[src/rtl/count_display.sv]
// rtl/count_display.sv - two-digit multiplexed common-anode 7-segment display of a 4-bit count with wrap indicator
module count_display #(
    parameter int SCAN_DIV    = 50000,
    parameter int HOLD_FRAMES = 4
) (
    input  logic       clock,
    input  logic       res,
    input  logic [3:0] count,
    output logic [6:0] seg,
    output logic [1:0] an,
    output logic       dp
);

    localparam int             SW        = (SCAN_DIV > 1) ? $clog2(SCAN_DIV) : 1;
    localparam logic [SW-1:0]  SCAN_LAST = SW'(SCAN_DIV - 1);
    localparam logic [7:0]     HOLD_INIT = 8'(HOLD_FRAMES);

    logic [SW-1:0] r_scan_cnt;
    logic          r_digit;
    logic [3:0]    r_disp_val;
    logic [3:0]    r_prev_count;
    logic [7:0]    r_hold;
    logic [6:0]    r_seg;
    logic [1:0]    r_an;
    logic          r_dp;

    logic          w_scan_last;
    logic          w_frame_end;
    logic          w_wrap;
    logic          w_tens;
    logic [3:0]    w_ones;

    // Segment pattern in gfedcba order, active-high (inverted at the output register)
    function automatic logic [6:0] seg_pattern(input logic [3:0] d);
        logic [6:0] p;
        case (d)
            4'd0:    p = 7'b0111111;
            4'd1:    p = 7'b0000110;
            4'd2:    p = 7'b1011011;
            4'd3:    p = 7'b1001111;
            4'd4:    p = 7'b1100110;
            4'd5:    p = 7'b1101101;
            4'd6:    p = 7'b1111101;
            4'd7:    p = 7'b0000111;
            4'd8:    p = 7'b1111111;
            4'd9:    p = 7'b1101111;
            default: p = 7'b0000000;
        endcase
        return p;
    endfunction

    assign w_scan_last = (r_scan_cnt == SCAN_LAST);
    assign w_frame_end = w_scan_last && r_digit;
    // Counter reset forcing 15 -> 0 also counts as a wrap
    assign w_wrap      = (r_prev_count == 4'hF) && (count == 4'h0);
    assign w_tens      = (r_disp_val >= 4'd10);
    assign w_ones      = w_tens ? (r_disp_val - 4'd10) : r_disp_val;

    // Scan timer: each digit is driven for SCAN_DIV cycles, ones digit first
    always_ff @(posedge clock) begin
        if (res) begin
            r_scan_cnt <= '0;
            r_digit    <= 1'b0;
        end else if (w_scan_last) begin
            r_scan_cnt <= '0;
            r_digit    <= ~r_digit;
        end else begin
            r_scan_cnt <= r_scan_cnt + SW'(1);
        end
    end

    // Frame latch: one sample per frame so both digits always agree
    always_ff @(posedge clock) begin
        if (res) begin
            r_disp_val <= 4'd0;
        end else if (w_frame_end) begin
            r_disp_val <= count;
        end
    end

    // Wrap detect and hold: reload on wrap, otherwise count down once per frame
    always_ff @(posedge clock) begin
        if (res) begin
            r_prev_count <= 4'd0;
            r_hold       <= 8'd0;
        end else begin
            r_prev_count <= count;
            if (w_wrap) begin
                r_hold <= HOLD_INIT;
            end else if (w_frame_end && (r_hold != 8'd0)) begin
                r_hold <= r_hold - 8'd1;
            end
        end
    end

    // Output register: drive the selected digit, blanking a zero tens digit
    always_ff @(posedge clock) begin
        if (res) begin
            r_seg <= 7'b1111111;
            r_an  <= 2'b11;
            r_dp  <= 1'b1;
        end else if (!r_digit) begin
            r_seg <= ~seg_pattern(w_ones);
            r_an  <= 2'b10;
            r_dp  <= ~(r_hold != 8'd0);
        end else if (w_tens) begin
            r_seg <= ~seg_pattern(4'd1);
            r_an  <= 2'b01;
            r_dp  <= 1'b1;
        end else begin
            r_seg <= 7'b1111111;
            r_an  <= 2'b11;
            r_dp  <= 1'b1;
        end
    end

    assign seg = r_seg;
    assign an  = r_an;
    assign dp  = r_dp;

endmodule

[config.mk]
export PLATFORM = ihp-sg13g2
export DESIGN_NAME = count_display
export DESIGN_NICKNAME = d
export VERILOG_FILES = /design/src/rtl/count_display.sv
export SDC_FILE = /design/constraint.sdc
export NUM_CORES = 1
export LEC_CHECK = 0
export BUFFER_PORTS_ARGS = -buffer_cell sg13g2_buf_2
export CORE_AREA = 18 18 95 113
export DETAILED_ROUTE_END_ITERATION = 12
export DIE_AREA = 0 0 113 131
export PLACE_DENSITY_LB_ADDON = 0.08
export SLEW_MARGIN = 20
export SYNTH_ARGS = -nofsm -noshare
export SYNTH_HDL_FRONTEND = slang
export SYNTH_SLANG_ARGS = --single-unit
[constraint.sdc]
create_clock -name clock -period 1.3 [get_ports clock]
set_clock_uncertainty 0.2 [all_clocks]
set_input_delay 0.065 -clock clock [delete_from_list [all_inputs] [get_ports clock]]
set_output_delay 0.065 -clock clock [all_outputs]
set_load 0.01 [all_outputs]
==> metrics, run 1 <==
minimum clock period after layout 1.358 ns; Hold Slack 0.09711 ns; routed vias/inst roughly 4.9; violated checks negative setup slack; most common cell after layout, fill and taps aside tiehi; RSZ-0062 raised after global routing yes; critical path class flip-flop to flip-flop; commonest cells after routing, fill and taps aside tiehi (43), dfrbpq_1 (38), buf_1 (35), nor2_1 (22), buf_2 (18); CP max stage cell dfrbpq_2; Final Hold Viols 0; max_cap viols 0; R2R depth 6; pins over their fanout limit 0; final setup margin -0.05841 ns; CP Capture Type flip-flop; CTS root buffer buf_4; # Taps 0; Fillers about 350; slack of the worst reg-to-reg path -0.06 ns; die width 113 um; synth warn 1; die area about 15000 um2; Area contributors post-synth dfrbpq_1 (58%), xor2_1 (4.8%), nor2_1 (4.4%); Ant. Diodes 0; wire per inst 16.88 um; endpoints failing setup 9; CP Cell Sequence nand4_1 -> nor4_2 -> buf_2 -> nand4_1 -> xor2_1 -> a21oi_1; Iteration-0 DRC Markers 61; Tot Pwr roughly 2.5 mW; Multi-input gate area around 1500 um2; router iterations before antenna repair 4; fin area 4623 um2; port bufs 15; CTS tree done; dpl cell area 4298 um2; hold wc startpoint r_hold[7]; Worst-path clk slew 0.05 ns; Final Max Tran Viols 0; nets 307; worst path arrival time between 1 and 1.5 ns; fin crit share 104.5%; library cells used by synthesis 26; Worst-Skew Late Latency ~0.23 ns; initial antenna violation count 0; CTS Buf Count 9; pre-CTS setup slack -0.05798 ns; register area about 2100 um2; hold depth 2; share of post-route cells with drive strength above 1 14.71%; reg2reg end r_hold[2]; Die Span Y about 130 um; Placed Cells incl. Taps between 200 and 300; Total GRT Usage under 10%; final wirelength 5166 um; synth-to-layout area growth 27.78%; final setup TNS -0.2490 ns; core area 6924 um2; # rows 24; worst min-delay path class flip-flop to flip-flop; Post-DP HPWL 3679 um; Hold EP r_hold[7]; critical path's largest stage delay 0.19 ns; vias in the first global route between 1500 and 2000; flops & latches, synth between 40 and 50; Starting Density between 50% and 60%; Bufs on Longest Clock Path 2; outcome finished with violations; pwr/cell area 532.0 nW/um2; CP Max Fanout 3; Post-Syn Instances 196; Finished Core Util 66.77%; H-tree Lvls 3; Avg Cell Area, Syn ~18 um2; Worst-Margin Slew between 0.2 and 0.25 ns; via count between 1000 and 1500; clock sink count 43; Cell Area, Synth ~3600 um2; Worst R2R Start r_scan_cnt[3]; Leakage 164.6 nW; final non-filler cell total 306; post-synth top area share about three fifths; dominant cell type by area after synthesis dfrbpq_1; Residual DRC 0; Worst Path Required 1.21 ns; crit start category flip-flop; most used cell, CP nand4_1; first-pass GRT wire length 8712 um; Fmax 736.2 MHz; Seq/Total Area, Yosys 58.22%; pin count of the biggest net entering global routing 9; io pins 16; VDD IR-drop max 5.048 mV; antenna viol nets, final 0; Slew headroom 90.95%; GPL Wtd Cong between 0.4 and 0.5; total gr overflow 0
## cell families after synthesis
kind of cell / count (synthesis) / synth area share, %
and+or+nand+nor: 92 / 23.42
DFF: 43 / 58.22
xor gates and xnor gates: 19 / 7.623
AOI/OAI and AO/OA: 25 / 6.369
muxes: 4 / 2.006
buffers and inverters: 12 / 2.156
other: 1 / 0.2006
## synth_stat cells
library cell  count
dfrbpq_1         43
nor2_1           22
nand2_1          15
a21oi_1          12
o21ai_1          12
xor2_1           12
nor2b_1           9
buf_1             7
nand2b_1          7
nand4_1           7
or2_1             7
xnor2_1           7
inv_1             5
nor3_1            5
mux2_1            4
nand3_1           4
and2_1            3
and3_1            2
nand3b_1          2
nor4_1            2
nor4_2            2
or3_1             2
or4_1             2
a21o_1            1
and4_1            1
tiehi             1
## power breakdown
group	internal, mW	switching (mW)
clock	0.283	0.301
sequential	1.79	0.00470
combinational	0.0329	0.0465
total	2.11	0.352
## repair_timing
| item | 4_1_cts | 5_1_grt |
|---|---|---|
| hold buffers | 5 | 0 |
| gates cloned | 0 | 0 |
| hold endpoints to repair | 16 | 0 |
| resized for setup | 6 | 6 |
| pin swaps | 7 | 3 |
| endpoints found under the setup margin | 20 | 24 |
| setup buffers | 4 | 1 |
## worst max path at each step
stage / from / slack (ns) / endpoint / cells after the start
floorplan: r_scan_cnt[0] / -0.09 / r_hold[4] / 5
global placement: r_scan_cnt[3] / -0.05 / r_hold[2] / 6
detailed placement: r_scan_cnt[3] / -0.06 / r_hold[2] / 6
CTS: r_scan_cnt[3] / -0.06 / r_hold[2] / 6
global route: r_scan_cnt[3] / -0.13 / r_hold[5] / 7
finish: r_scan_cnt[3] / -0.06 / r_hold[2] / 6
## metal layers
layer / global-route usage (%) / wire length [um]
Metal2: 14.84 / 3129
Metal3: 7.428 / 1982
Metal4: 0 / 54
Metal5: 0 / 0
## area by class of cell
class                   instances  share of cell area (%)
inverters                       5                  0.5887
flip-flops and latches         43                   45.76
clock buffers                  11                   3.140
tie cells                      43                   6.750
repair buffers                 59                   11.42
clock inverters                 5                  0.5887
multi-input cells             140                   31.75
## registers in the layout, summed over array words and instances (netlist names)
register,cells
an,2
dp,1
r_digit,1
r_disp_val,4
r_hold,8
r_prev_count,4
r_scan_cnt,16
seg,7
## critical path, delay by kind of cell, from the launching register on
family	cells	cell delay (ns)
AO/OA/AOI/OAI	1	0.08
XOR/XNOR	1	0.14
buffers and inverters	1	0.13
flip-flops	1	0.19
AND/OR/NAND/NOR	3	0.49
(Power assumes the default switching activity.)
==> run 2, diff against run 1 <==
Settings changed: CELL_PAD_IN_SITES_DETAIL_PLACEMENT from default to 0, CELL_PAD_IN_SITES_GLOBAL_PLACEMENT from default to 1, CORE_AREA 18 18 95 113 to 20 20 105 125, DIE_AREA 0 0 113 131 to 0 0 125 145.
==> metrics, run 2 (synthesis gave the netlist of run 1 again) <==
Metal3 routed WL 2127 um (+7.3%); initial antenna violation count 0 (unchanged); hold depth 5 (+3); total gr overflow 0 (unchanged); Leakage 256.0 nW (+56%); Starting Density 41.96% (-10 points); # Taps 0 (unchanged); Die Span Y 145 um (+11%); register area 2114 um2 (about the same); Placed Cells incl. Taps 285 (+1.1%); die width 125 um (+11%); CTS root buffer buf_4; nets 319 (+3.9%); core area 8622 um2 (+25%); Total GRT Usage 4.414% (-0.96 points); Hold EP r_scan_cnt[13]; minimum clock period after layout 1.364 ns (+0.005191 ns); max reg flops 16 (unchanged); max_cap viols 0 (unchanged); via count 1528 (+2.6%); Worst R2R Start r_scan_cnt[3]; port bufs 15 (unchanged); dpl cell area 4315 um2 (+0.38%); pins over their fanout limit 0 (unchanged); R2R depth 7 (+1); Top reg by flops r_scan_cnt; CTS Buf Count 9 (unchanged); most common cell after layout, fill and taps aside tiehi; fin crit share 104.9% (+0.40 points); Ant. Diodes 0 (unchanged); Iteration-0 DRC Markers 52 (-15%); first-pass GRT wire length 9050 um (+3.9%); critical path class flip-flop to flip-flop; clock sink count 43 (unchanged); Worst-path clk slew 0.05 ns (about the same); GPL Wtd Cong 0.4603 (+5.7%); CTS tree done; crit start category flip-flop; Fillers 508 (+44%); Final Hold Viols 0 (unchanged); worst path arrival time 1.28 ns (about the same); Residual DRC 0 (unchanged); io pins 16 (unchanged); vias in the first global route 1644 (+4.2%); Worst-Skew Late Latency 0.23 ns (about the same); reg2reg end r_hold[4]; final setup margin -0.06360 ns (-0.005191 ns); Post-DP HPWL 3768 um (+2.4%); endpoints failing setup 11 (+2); worst min-delay path class input port to flip-flop; VDD IR-drop max 3.617 mV (-28%); Metal2 wire length 3185 um (+1.8%); share of post-route cells with drive strength above 1 14.15% (-0.55 points); die area 18130 um2 (+22%); # rows 27 (+13%); Worst-Margin Slew 0.2029 ns (-0.02399 ns); Multi-input gate area 1457 um2 (-0.74%); fin area 4790 um2 (+3.6%); pin count of the biggest net entering global routing 9 (unchanged); Tot Pwr 2.478 mW (+0.75%); final wirelength 5361 um (+3.8%); outcome finished with violations; Worst Path Required 1.21 ns (about the same); hold wc startpoint res; Fmax 733.4 MHz (-0.38%); violated checks negative setup slack; H-tree Lvls 3 (unchanged); slack of the worst reg-to-reg path -0.06 ns (about the same); router iterations before antenna repair 4 (unchanged); final non-filler cell total 318 (+3.9%); routed vias/inst 4.805 (-1.3%); synth-to-layout area growth 32.40%; Final Max Tran Viols 0 (unchanged); Slew headroom 91.91% (+0.96 points); pwr/cell area 517.4 nW/um2 (-2.8%); CP Max Fanout 7 (+4); Metal4 wire length 49 um (-9.3%); antenna viol nets, final 0 (unchanged); wire per inst 16.86 um (-0.14%); commonest cells after routing, fill and taps aside tiehi (43), dfrbpq_1 (39), buf_1 (37), nor2_1 (21), buf_2 (20); Bufs on Longest Clock Path 2 (unchanged); CP Capture Type flip-flop; RSZ-0062 raised after global routing yes
## run 2: what timing repair did
item | 4_1_cts | 5_1_grt
hold buffers | 12 | 0
pin swaps | 9 | 4
setup buffers | 5 | 2
cloned | 0 | 0
resized for setup | 10 | 5
setup endpoints to repair | 21 | 25
hold endpoints to repair | 16 | 0
## run 2: report_power, final
group	switching (mW)	total [mW]	internal, mW
clock network	0.305	0.588	0.283
registers	0.00425	1.80	1.79
logic	0.0484	0.0953	0.0468
## run 2: worst max-delay path by stage
stage,end,slack [ns],startpoint,cells past startpoint
after floorplan,r_hold[4],-0.09,r_scan_cnt[0],5
after global placement,r_hold[4],-0.04,r_scan_cnt[3],6
after detailed placement,r_hold[4],-0.06,r_scan_cnt[3],6
after CTS,r_hold[2],-0.06,r_scan_cnt[3],6
after global routing,r_hold[2],-0.20,r_scan_cnt[3],6
final,r_hold[4],-0.06,r_scan_cnt[3],7
## run 2: cell type report
class	count	share of cell area [%]
clock buffer	11	3.030
clock inverter	5	0.5682
inverter	5	0.5682
multi-input combinational	140	30.42
sequential	43	44.13
tie	43	6.515
timing repair buffer	71	14.77
## run 2: per-stage QoR
| step | setup slack, ns | util, % | hold WS, ns | TNS [ns] |
|---|---|---|---|---|
| floorplan | -0.09446 | - | -0.04487 | -0.3826 |
| global route | -0.1989 | 55.56 | 0.07172 | -2.927 |
| finish | -0.06360 | 55.56 | 0.06524 | -0.3913 |
| detailed placement | -0.05851 | 50.04 | 0.04318 | -0.2579 |
| CTS | -0.06258 | 55.18 | 0.06616 | -0.3976 |
| global placement | -0.03876 | 50.04 | 0.04420 | -0.1845 |
## run 2: layer usage
layer / up-vias / track usage (%) / part of all wire [%]
Metal5: - / 0 / 0
Metal4: 0 / 0 / 0.91
Metal3: 10 / 6.179 / 40
Metal2: 623 / 12.22 / 59
Metal1: 895 / - / -
## run 2: worst max-delay path, cell delays in order (launching register included)
cell and delay [ns]:
dfrbpq_2 0.19, nand4_1 0.16, nor4_2 0.19, nand4_1 0.16, buf_4 0.12, buf_1 0.07
o21ai_1 0.08, a21oi_1 0.07
==> run 3, diff against run 2 <==
Settings changed: CELL_PAD_IN_SITES_DETAIL_PLACEMENT 0 to 1, CORE_AREA 20 20 105 125 to 30 30 115 135, DIE_AREA 0 0 125 145 to 0 0 145 165.
==> metrics, run 3 (synthesis gave the netlist of run 1 again) <==
CP Cell Sequence nand4_1 -> nor4_2 -> nand3_1 -> buf_8 -> mux2_1 -> nor2b_2; Bufs on Longest Clock Path 2 (unchanged); Leakage 228.0 nW (-11%); reg2reg end r_disp_val[1]; Worst-Margin Slew 0.2560 ns (+0.05306 ns); Final Hold Viols 0 (unchanged); worst min-delay path class input port to flip-flop; Metal3 usage 5.457% (-0.72 points); CP max stage cell dfrbpq_2; Starting Density 41.96% (unchanged); port bufs 15 (unchanged); fin crit share 107.4% (+2.5 points); slack of the worst reg-to-reg path -0.1 ns (-0.03 ns); pins over their fanout limit 0 (unchanged); antenna viol nets, final 0 (unchanged); CP Capture Type flip-flop; critical path's largest stage delay 0.19 ns (about the same); Setup crit end r_disp_val[1]; grt Metal2 use 9.944% (-2.3 points); total gr overflow 0 (unchanged); cell depth of the worst setup path 6 (-1); final wirelength 6134 um (+14%); Residual DRC 0 (unchanged); Ant. Diodes 0 (unchanged); core area 8622 um2 (unchanged); Worst R2R Start r_scan_cnt[3]; synth-to-layout area growth 34.20%; Worst-path clk slew 0.05 ns (about the same); pin count of the biggest net entering global routing 9 (unchanged); CP Max Fanout 8 (+1); initial antenna violation count 0 (unchanged); router iterations before antenna repair 4 (unchanged); Total GRT Usage 3.699% (-0.71 points); die area 23930 um2 (+32%); R2R depth 6 (-1); vias in the first global route 1676 (+1.9%); Metal4 usage 0% (unchanged); CTS tree done; CTS Buf Count 9 (unchanged); Worst Path Required 1.21 ns (about the same); Buf/Inv on CP 1 (-1); Top reg by flops r_scan_cnt; commonest cells after routing, fill and taps aside tiehi (43), dfrbpq_1 (39), buf_1 (39), nor2_1 (21), buf_2 (19); outcome finished with violations; final setup TNS -1.046 ns (-0.6550 ns); minimum clock period after layout 1.396 ns (+0.03199 ns); RSZ-0062 raised after global routing yes; Worst-Skew Late Latency 0.23 ns (about the same); first-pass GRT wire length 9885 um (+9.2%); Tot Pwr 2.491 mW (+0.51%); wire per inst 19.17 um (+14%); share of post-route cells with drive strength above 1 15.94% (+1.8 points); crit start category flip-flop; # Taps 0 (unchanged); CP Launch Point r_scan_cnt[3]; final setup margin -0.09560 ns (-0.03199 ns); pwr/cell area 513.0 nW/um2 (-0.84%); die width 145 um (+16%); VDD IR-drop max 6.392 mV (+77%); Iteration-0 DRC Markers 61 (+17%); H-tree Lvls 3 (unchanged); violated checks negative setup slack; nets 321 (+0.63%); Crit path max-delay family simple AND/OR/NAND/NOR gates; Fmax 716.5 MHz (-2.3%); routed vias/inst 4.822 (+0.35%); GPL Wtd Cong 0.4868 (+5.8%); max reg flops 16 (unchanged); max_cap viols 0 (unchanged); GR peak layer Metal2; clock sink count 43 (unchanged); worst path arrival time 1.31 ns (+0.03 ns); endpoints failing setup 18 (+7); io pins 16 (unchanged); Slew headroom 89.79% (-2.1 points); Final Max Tran Viols 0 (unchanged); Finished Core Util 56.31% (+0.76 points); CTS root buffer buf_4; most common cell after layout, fill and taps aside tiehi; # rows 27 (unchanged); Post-DP HPWL 4268 um (+13%); Die Span Y 165 um (+14%); critical path class flip-flop to flip-flop; via count 1543 (+0.98%)
[run 3: through the flow]
stage          cell area, um2  setup WS, ns  std cells  hold WS [ns]
6_report                 4855      -0.09560        320       0.05051
3_5_place_dp             4309      -0.04932        284       0.04280
2_1_floorplan            3932      -0.09446        238      -0.04487
5_1_grt                  4855       -0.1725        320       0.05804
3_3_place_gp             4309      -0.03596        284       0.03993
4_1_cts                  4707      -0.06773        314       0.06522
[run 3: worst min path at each step]
stage / start / end / slack [ns] / depth (start not counted)
finish: res / r_scan_cnt[4] / 0.05 / 5
global route: res / r_scan_cnt[4] / 0.06 / 5
CTS: res / r_scan_cnt[4] / 0.07 / 5
detailed placement: count[2] / r_prev_count[2] / 0.04 / 2
global placement: count[2] / r_prev_count[2] / 0.04 / 2
floorplan: count[0] / r_prev_count[0] / -0.04 / 1
[run 3: layout make-up]
cell class / instances / area [um2]
clock buffer: 11 / 145.2
clock inverter: 5 / 27.22
fill: 589 / 3767
inverter: 5 / 27.22
multi-input combinational: 140 / 1484
sequential: 43 / 2114
tie: 43 / 312.1
timing repair buffer: 73 / 745.7
[run 3: metal layers]
layer | wire length [um] | part of all wire, % | vias up
Metal5 | 0 | 0 | -
Metal4 | 64 | 1.0 | 0
Metal3 | 2452 | 40 | 11
Metal2 | 3618 | 59 | 637
Metal1 | - | - | 895
[run 3: repair_timing]
action,4_1_cts,5_1_grt
hold buffers,11,2
hold endpoints to repair,22,9
pin swaps,7,8
gates resized for setup,5,16
endpoints found under the setup margin,21,28
setup buffers,3,5
[run 3: report_power, final]
part           switching [mW]  internal, mW
Combinational          0.0513        0.0469
Clock                   0.314         0.283
Sequential            0.00491          1.79
[run 3: tightest hold or removal path: stages]
cell      delay [ns]
buf_2           0.06
buf_1           0.10
nand2b_1        0.11
buf_8           0.09
nor2_1          0.03
